===== src/rtl/compute_job_arbiter.sv =====
// Round-robin arbiter sharing one compute engine between N_REQ requesters.
// It sequences the engine start/done handshake and routes the owner's A/B/C streams.
module compute_job_arbiter #(
    parameter int DATA_W      = 32,
    parameter int N_REQ       = 2,
    parameter int K_W         = 16,
    parameter int TIMEOUT_CYC = 4096
) (
    input  logic                     clk,
    input  logic                     rst_n,
    input  logic [N_REQ-1:0]         req_start,
    input  logic [N_REQ*K_W-1:0]     req_cfg_k,
    output logic [N_REQ-1:0]         req_grant,
    output logic [N_REQ-1:0]         req_done,
    output logic [N_REQ-1:0]         req_err,
    output logic [K_W-1:0]           eng_cfg_k,
    output logic                     eng_start,
    input  logic                     eng_done,
    input  logic [N_REQ*DATA_W-1:0]  s_axis_a_tdata,
    input  logic [N_REQ-1:0]         s_axis_a_tvalid,
    input  logic [N_REQ-1:0]         s_axis_a_tlast,
    output logic [N_REQ-1:0]         s_axis_a_tready,
    input  logic [N_REQ*DATA_W-1:0]  s_axis_b_tdata,
    input  logic [N_REQ-1:0]         s_axis_b_tvalid,
    input  logic [N_REQ-1:0]         s_axis_b_tlast,
    output logic [N_REQ-1:0]         s_axis_b_tready,
    output logic [DATA_W-1:0]        m_axis_a_tdata,
    output logic                     m_axis_a_tvalid,
    output logic                     m_axis_a_tlast,
    input  logic                     m_axis_a_tready,
    output logic [DATA_W-1:0]        m_axis_b_tdata,
    output logic                     m_axis_b_tvalid,
    output logic                     m_axis_b_tlast,
    input  logic                     m_axis_b_tready,
    input  logic [DATA_W-1:0]        s_axis_c_tdata,
    input  logic                     s_axis_c_tvalid,
    input  logic                     s_axis_c_tlast,
    output logic                     s_axis_c_tready,
    output logic [DATA_W-1:0]        m_axis_c_tdata,
    output logic [N_REQ-1:0]         m_axis_c_tvalid,
    output logic [N_REQ-1:0]         m_axis_c_tlast,
    input  logic [N_REQ-1:0]         m_axis_c_tready
);

    localparam int OW   = (N_REQ > 1) ? $clog2(N_REQ) : 1;
    localparam int WD_W = (TIMEOUT_CYC > 1) ? $clog2(TIMEOUT_CYC + 1) : 1;
    localparam logic [WD_W-1:0]  WD_LAST = WD_W'(TIMEOUT_CYC - 1);
    localparam logic [N_REQ-1:0] ONE     = N_REQ'(1);

    typedef enum logic [1:0] {IDLE, LOAD, RUN, RELEASE} state_t;

    state_t           state;
    logic [OW-1:0]    owner;
    logic [OW-1:0]    last_owner;
    logic [WD_W-1:0]  wd_cnt;
    logic             any_req;
    logic [OW-1:0]    pick;
    logic [OW-1:0]    cand;

    logic [K_W-1:0]    cfg_arr [N_REQ];
    logic [DATA_W-1:0] a_arr   [N_REQ];
    logic [DATA_W-1:0] b_arr   [N_REQ];

    for (genvar g = 0; g < N_REQ; g++) begin : g_unpack
        assign cfg_arr[g] = req_cfg_k[g*K_W +: K_W];
        assign a_arr[g]   = s_axis_a_tdata[g*DATA_W +: DATA_W];
        assign b_arr[g]   = s_axis_b_tdata[g*DATA_W +: DATA_W];
    end

    // Scan from the farthest rotated slot down so the one right after last_owner wins.
    always_comb begin
        any_req = 1'b0;
        pick    = '0;
        cand    = '0;
        for (int i = N_REQ - 1; i >= 0; i--) begin
            cand = OW'((int'(last_owner) + 1 + i) % N_REQ);
            if (req_start[cand]) begin
                any_req = 1'b1;
                pick    = cand;
            end
        end
    end

    // NOTE: async reset lives in the sensitivity list, so grant and eng_start drop without a clock.
    always_ff @(posedge clk or negedge rst_n) begin
        if (!rst_n) begin
            state      <= IDLE;
            owner      <= '0;
            last_owner <= OW'(N_REQ - 1);
            wd_cnt     <= '0;
            req_grant  <= '0;
            req_done   <= '0;
            req_err    <= '0;
            eng_cfg_k  <= '0;
            eng_start  <= 1'b0;
        end else begin
            // NOTE: non-blocking so every register sees pre-edge values regardless of order.
            req_done <= '0;
            req_err  <= '0;
            case (state)
                IDLE: if (any_req) begin
                    owner     <= pick;
                    eng_cfg_k <= cfg_arr[pick];
                    req_grant <= ONE << pick;
                    // Rejection is raised here so the pulse is visible during LOAD itself.
                    if (cfg_arr[pick] == '0) req_err <= ONE << pick;
                    state     <= LOAD;
                end
                LOAD: if (eng_cfg_k == '0) begin
                    req_grant  <= '0;
                    last_owner <= owner;
                    state      <= IDLE;
                end else begin
                    eng_start <= 1'b1;
                    wd_cnt    <= '0;
                    state     <= RUN;
                end
                RUN: if (eng_done) begin
                    req_done  <= req_grant;
                    eng_start <= 1'b0;
                    state     <= RELEASE;
                end else if ((TIMEOUT_CYC != 0) && (wd_cnt == WD_LAST)) begin
                    req_err   <= req_grant;
                    eng_start <= 1'b0;
                    state     <= RELEASE;
                end else begin
                    wd_cnt <= wd_cnt + 1'b1;
                end
                RELEASE: if (!eng_done) begin
                    last_owner <= owner;
                    req_grant  <= '0;
                    wd_cnt     <= '0;
                    state      <= IDLE;
                end
                default: state <= IDLE;
            endcase
        end
    end

    // Stream routing is purely combinational and only open while the engine runs.
    always_comb begin
        s_axis_a_tready = '0;
        s_axis_b_tready = '0;
        m_axis_a_tdata  = '0;
        m_axis_a_tvalid = 1'b0;
        m_axis_a_tlast  = 1'b0;
        m_axis_b_tdata  = '0;
        m_axis_b_tvalid = 1'b0;
        m_axis_b_tlast  = 1'b0;
        s_axis_c_tready = 1'b0;
        m_axis_c_tdata  = '0;
        m_axis_c_tvalid = '0;
        m_axis_c_tlast  = '0;
        if (state == RUN) begin
            m_axis_a_tdata         = a_arr[owner];
            m_axis_a_tvalid        = s_axis_a_tvalid[owner];
            m_axis_a_tlast         = s_axis_a_tlast[owner];
            s_axis_a_tready[owner] = m_axis_a_tready;
            m_axis_b_tdata         = b_arr[owner];
            m_axis_b_tvalid        = s_axis_b_tvalid[owner];
            m_axis_b_tlast         = s_axis_b_tlast[owner];
            s_axis_b_tready[owner] = m_axis_b_tready;
            m_axis_c_tdata         = s_axis_c_tdata;
            m_axis_c_tvalid[owner] = s_axis_c_tvalid;
            m_axis_c_tlast[owner]  = s_axis_c_tlast;
            s_axis_c_tready        = m_axis_c_tready[owner];
        end
    end

endmodule


===== config.mk =====
export PLATFORM = ihp-sg13g2
export DESIGN_NAME = compute_job_arbiter
export DESIGN_NICKNAME = d
export VERILOG_FILES = /design/src/rtl/compute_job_arbiter.sv
export SDC_FILE = /design/constraint.sdc
export NUM_CORES = 1
export LEC_CHECK = 0
export BUFFER_PORTS_ARGS = -buffer_cell sg13g2_buf_2
export CAP_MARGIN = 20
export CORE_ASPECT_RATIO = 0.5
export CORE_MARGIN = 25
export CORE_UTILIZATION = 41
export CTS_BUF_LIST = sg13g2_buf_2
export CTS_CLUSTER_DIAMETER = 40
export DETAILED_ROUTE_END_ITERATION = 8
export PLACE_DENSITY = 0.92
export SLEW_MARGIN = 10
export SYNTH_ARGS = -nofsm -noshare
export SYNTH_HDL_FRONTEND = slang
export SYNTH_SLANG_ARGS = --single-unit
export TNS_END_PERCENT = 20

===== constraint.sdc =====
create_clock -name clk -period 1.29 [get_ports clk]
set_input_delay 0.0645 -clock clk [delete_from_list [all_inputs] [get_ports clk]]
set_output_delay 0.0645 -clock clk [all_outputs]
set_load 0.01 [all_outputs]

== After elaboration in Yosys (flattened, before gate mapping) ==
Cells that the tools add are included.
Widths: inputs -> output; s select.

* $lt $le $gt $ge: 6
* Shifts and indexed selects: 1
* Add/subtract/negate cells: 3
* Mux-type cells: 69
* Reduce and logical (&&, ||, !) cells: 14
* Eq/ne operators: 11
* Bitwise logic cells: 6

{| class="wikitable"
|+ Operators by type and width
! kind !! number
|-
| $mux 32 || 9
|-
| $mux 13 || 4
|-
| $mux 16 || 3
|-
| $pmux 13 s3 || 1
|-
| $mux 2 || 17
|-
| $logic_not 16->1 || 2
|-
| $mux 1 || 29
|-
| $add 13x1->13 const B || 1
|-
| $eq 13x12->1 const B || 1
|-
| $ne 2x2->1 const B || 6
|-
| $reduce_and 3->1 || 4
|-
| $and 2x2->2 || 4
|-
| $pmux 2 s4 || 1
|-
| $lt 1x2->1 const B || 3
|-
| $pmux 2 s3 || 1
|-
| $reduce_bool 3->1 || 2
|-
| $reduce_and 5->1 || 1
|-
| $eq 2x2->1 const B || 2
|-
| $ge 2x2->1 const B || 2
|-
| $not 1->2 || 2
|-
| $pmux 1 s2 || 2
|-
| $pmux 2 s2 || 1
|-
| $reduce_bool 2->1 || 2
|-
| $ne 3x3->1 const B || 1
|-
| 8 further kinds || 9
|}

* Register bits after elaboration: 40
* Input port bits: 211
* Logic and storage cells: 119
* Output and inout bits: 132

== Logic depth before layout (Yosys ltp) ==
* Word-level depth: 14
* Depth in mapped cells: 7
* Depth with buffers taken out: 5

== Least setup slack after synthesis ==
No wires, ideal clock.

* Path kind: register -> register
* From: register wd_cnt[0]
* To: register wd_cnt[8]
* Arrival: 1.006 ns
* Cell stages (with the launch flop): 7
* Clock period less this slack: 1.125 ns
* Path slack: 0.165 ns
* Required time: 1.171 ns
* Buffers on the path: 1
* Library setup time: 0.119 ns
* Path through: dfrbpq_1 and4_1 buf_2 nand3_1 nor3_1 mux2_1 a21o_1

* Cells in the longest elaborated chain, start to end: 4
* Elaborated cells on any way between the ends: 7
* Those cells by class: add/sub: 1; eq/ne: 2; mux: 3; reduce/logical: 1

{| class="wikitable"
|+ RTL lines
! what !! line !! RTL
|-
| from (decl) || 55 || <nowiki>logic [WD_W-1:0] wd_cnt;</nowiki>
|-
| from (signal assigned) || 127 || <nowiki>wd_cnt <= wd_cnt + 1'b1;</nowiki>
|-
| $add 13x1->13 || 127 ||
|-
| $mux 13 || 122 || <nowiki>end else if ((TIMEOUT_CYC != 0) && (wd_cnt == WD_LAST)) begin</nowiki>
|-
| $mux 13 || 118 || <nowiki>RUN: if (eng_done) begin</nowiki>
|-
| $pmux 13 s3 || 100 || <nowiki>case (state)</nowiki>
|}

Parallel ways exist; a longest one is shown, timed or not. The select of a mux whose other input is x is not followed.
A chain may end at the register's enable or synchronous reset.

== Final worst setup path ==
* From: register wd_cnt[0]
* To: register wd_cnt[10]

The elaborated chain is that of the path after synthesis.

==> impl_results.rst <==
.. list-table::
   :header-rows: 1

   * - Metric
     - Value
   * - Result of the run
     - complete, no violations
   * - N_diodes
     - 0
   * - Final Skew
     - 0.00789 ns
   * - Mean Syn Cell Area
     - 11.6 sq um
   * - P_int
     - 0.00423 W
   * - Switching power total
     - 0.00291 W
   * - Setup ws final
     - 0.0338 ns
   * - Number of distinct library cells after synthesis
     - 26
   * - Category of the critical setup timing path
     - register to register
   * - Most frequent standard cell in the layout excluding fill and tap cells
     - buf_2
   * - Router iterations before antenna repair
     - 5
   * - Netlist area before placement
     - 0.00603 sq mm
   * - Post-synthesis share of cell area spent on and, or, nand and nor gates
     - 39.3%
   * - Detailed router's first-iteration violation count
     - 419
   * - Total routing usage reported by global routing
     - 11.3%
   * - Number of hold buffers added after CTS
     - 0
   * - Final-report max-slew violation count
     - 0
   * - Path class of the lowest-slack min-delay path
     - primary input to async pin
   * - YS warnings
     - 1
   * - DR DRC count
     - 0
   * - Top routing layer in use
     - Metal5
   * - Hold Fails Final Rpt
     - 0
   * - Sequential-to-total area share from yosys stat
     - 32.5%
   * - Core footprint
     - 0.0142 sq mm
   * - Highest-delay cell along the critical path
     - dfrbpq_1
   * - Unrepaired setup endpoints after global routing
     - yes
   * - CP Cell Sequence
     - nand3_1 > nor4_2 > a21oi_2 > or2_1 > buf_1 > o21ai_1
   * - Worst Max-Slew Pin Slew
     - 0.253 ns
   * - Number of global-route vias before repair
     - 4700
   * - Switching fraction of total power
     - 40.7%
   * - Delay of the slowest critical-path stage
     - 0.25 ns
   * - Overall power of the completed layout
     - 0.00713 W
   * - Layout filler cell count
     - 771
   * - Ratio of final minimum period to clock period
     - 97.4%
   * - Number of nets in the layout
     - 1127
   * - Net count after synthesis
     - 732
   * - Area growth from synthesis to layout
     - 59.5%
   * - Power density over cell area
     - 742 mW/mm^2
   * - Metal2 routed wirelength after detailed routing
     - 15600 microns
   * - Number of levels in the clock H-tree
     - 3
   * - Max-cap violations
     - 0
   * - Die footprint
     - 0.0301 sq mm
   * - Number of max-fanout violations in the final report
     - 0
   * - Wire length of the first global-routing pass
     - 37400 microns
   * - Crit. Startpoint
     - wd_cnt[0]
   * - Count of final setup violators
     - 0
   * - Data required time at the worst endpoint
     - 1.40 ns
   * - Site row count
     - 22
   * - Worst vdd rail ir drop
     - 10.1 mV
   * - Overall routed net length
     - 27400 microns
   * - Commonest cells after routing, fill and taps aside
     - buf_2 (367), nand2_1 (151), a21oi_1 (106)
   * - Clock group share of total power
     - 5.4%
   * - Routed vias
     - 5022
   * - Clk buf depth
     - 2
   * - Xor-xnor portion of the synthesized cell area
     - 0%
   * - Mux contribution to synthesized area
     - 0.903%
   * - Number of sinks on the clock net
     - 40
   * - Kind of end point of the critical path
     - register
   * - Relative slew slack
     - 89.9%
   * - Area contributors post-synth
     - dfrbpq_1 (33%), nand2_1 (18%), a21oi_1 (16%)
   * - Height of the chip
     - 136 microns
   * - Nature of the critical path startpoint
     - register
   * - Largest area contributor in the netlist
     - dfrbpq_1
   * - Average vias per placed instance
     - 5.49
   * - Worst-path clk slew
     - 0.06 ns
   * - Metal4 WL
     - 1200 microns
   * - Dominant combinational cell family by area after synthesis
     - simple AND/OR/NAND/NOR gates
   * - Placer's final routability congestion estimate
     - 0.710
   * - Largest net degree at the start of global routing
     - 9
   * - Metal3 routed wirelength
     - 10600 microns
   * - Final routed wire length divided by cell count
     - 30.0 microns
   * - Number of input and output port buffers inserted
     - 342
   * - TritonCTS clock tree
     - built
   * - Source of the worst register-to-register timing path
     - wd_cnt[0]
   * - Utilization after layout
     - 67.7%
   * - Leakage component of the power
     - 350 nW
   * - Worst-skew pair later-pin latency
     - 0.24 ns
   * - Die Span X
     - 221 microns
   * - Fraction of the mapped netlist area in compound gates
     - 20.9%
   * - Inserted tap cell count
     - 0
   * - Cells after Synth
     - 521
   * - Boundary Pins
     - 343
   * - Aggregate global routing overflow
     - 0
   * - Maximum fanout count along the critical path
     - 6
   * - Share of power burned in registers
     - 35.3%
   * - Worst hold margin
     - 0.0456 ns
   * - Clock period minus worst slack
     - 1.26 ns
   * - Combinational Power Share
     - 59.2%
   * - Crit path arrival time
     - 1.37 ns
   * - Post-DP HPWL
     - 24700 microns
   * - Number of routed nets with antenna violations
     - 0
   * - Maximum clock rate
     - 796 MHz
   * - Share of layout cells above drive strength 1
     - 42.0%
   * - Worst setup slack after placement
     - 0.0166 ns
   * - Master cell of the clock root buffer
     - buf_2
   * - Synth top area share
     - 32.5%
   * - Synthesized flop and latch total
     - 40
   * - TritonCTS buffer count
     - 9
   * - Starting density of the core
     - 42.4%
   * - Kind of cell with the highest combined delay on the critical path
     - simple AND/OR/NAND/NOR gates
   * - WP buf/inv
     - 1
   * - Number of antenna violations at the first check in global routing
     - 0
[cell usage after synthesis]
master	count
nand4_1	7
nor4_2	1
o21ai_1	17
nand2b_1	7
buf_8	1
or2_1	4
a21oi_2	2
inv_1	14
buf_1	36
nor2_1	26
a21oi_1	106
nor4_1	12
mux2_1	3
a22oi_1	8
nand2_1	152
and2_1	63
and3_1	2
or3_2	1
a21o_1	2
or3_1	1
nor2b_1	2
nor3_1	4
and4_1	1
dfrbpq_1	40
buf_2	3
nand3_1	6
[state kept, by name, indices dropped and copies added (netlist names)]
signal / cells
req_done: 2
wd_cnt: 13
owner: 1
req_grant: 2
req_err: 2
eng_start: 1
state: 2
eng_cfg_k: 16
last_owner: 1
[routing by layer]
layer | global-route usage (%) | vias to the layer above
Metal1 | - | 2548
Metal5 | 0.0933 | -
Metal2 | 31.2 | 2247
Metal3 | 15.8 | 217
Metal4 | 0.167 | 10
[repair_timing]
item	in CTS	in global routing
endpoints found under the setup margin	72	79
setup buffers	0	6
endpoints found under the hold margin	0	0
pin swaps	2	2
resized for setup	9	8
[cell type report]
class,instances,area (sq um),area share (%)
Timing Repair Buffer,424,3790,39.4
Multi-Input combinational cell,427,3700,38.5
Sequential cell,40,1970,20.4
Clock buffer,9,81.6,0.849
Inverter,14,79.8,0.830
[worst paths after layout]
path                                     end  slack (ns)  cells after the start
worst max-delay path              wd_cnt[10]        0.03                      6
worst max register to register    wd_cnt[10]        0.03                      6
worst min register to register     eng_start        0.31                      2
min in group clk                 req_done[0]        0.05                      2
worst min-delay path               wd_cnt[2]        0.05                      1
max in group asynchronous       eng_cfg_k[7]        0.94                      2
[power by group through the flow]
stage               combinational, W  sequential [W]  clock [W]
floorplan                    0.00199         0.00251          0
detailed placement           0.00409         0.00252          0
global placement             0.00398         0.00250          0
CTS                          0.00415         0.00250   0.000395
global route                 0.00462         0.00256   0.000436
finish                       0.00422         0.00252   0.000388
[logic make-up (layout without fill, tap and decap cells)]
group           after synthesis  after routing
simple gates                289            289
compound gates              135            135
buf+inv                      54            447
flops                        40             40
mux                           3              3
[metrics by stage]
step | setup TNS, ns | area [sq um] | std cells
finish | 0 | 9610 | 914
detailed placement | 0 | 9440 | 900
floorplan | 0 | 6030 | 521
global route | -0.231 | 9610 | 914
global placement | 0 | 9420 | 898
CTS | 0 | 9550 | 908
(Power assumes the default switching activity.)
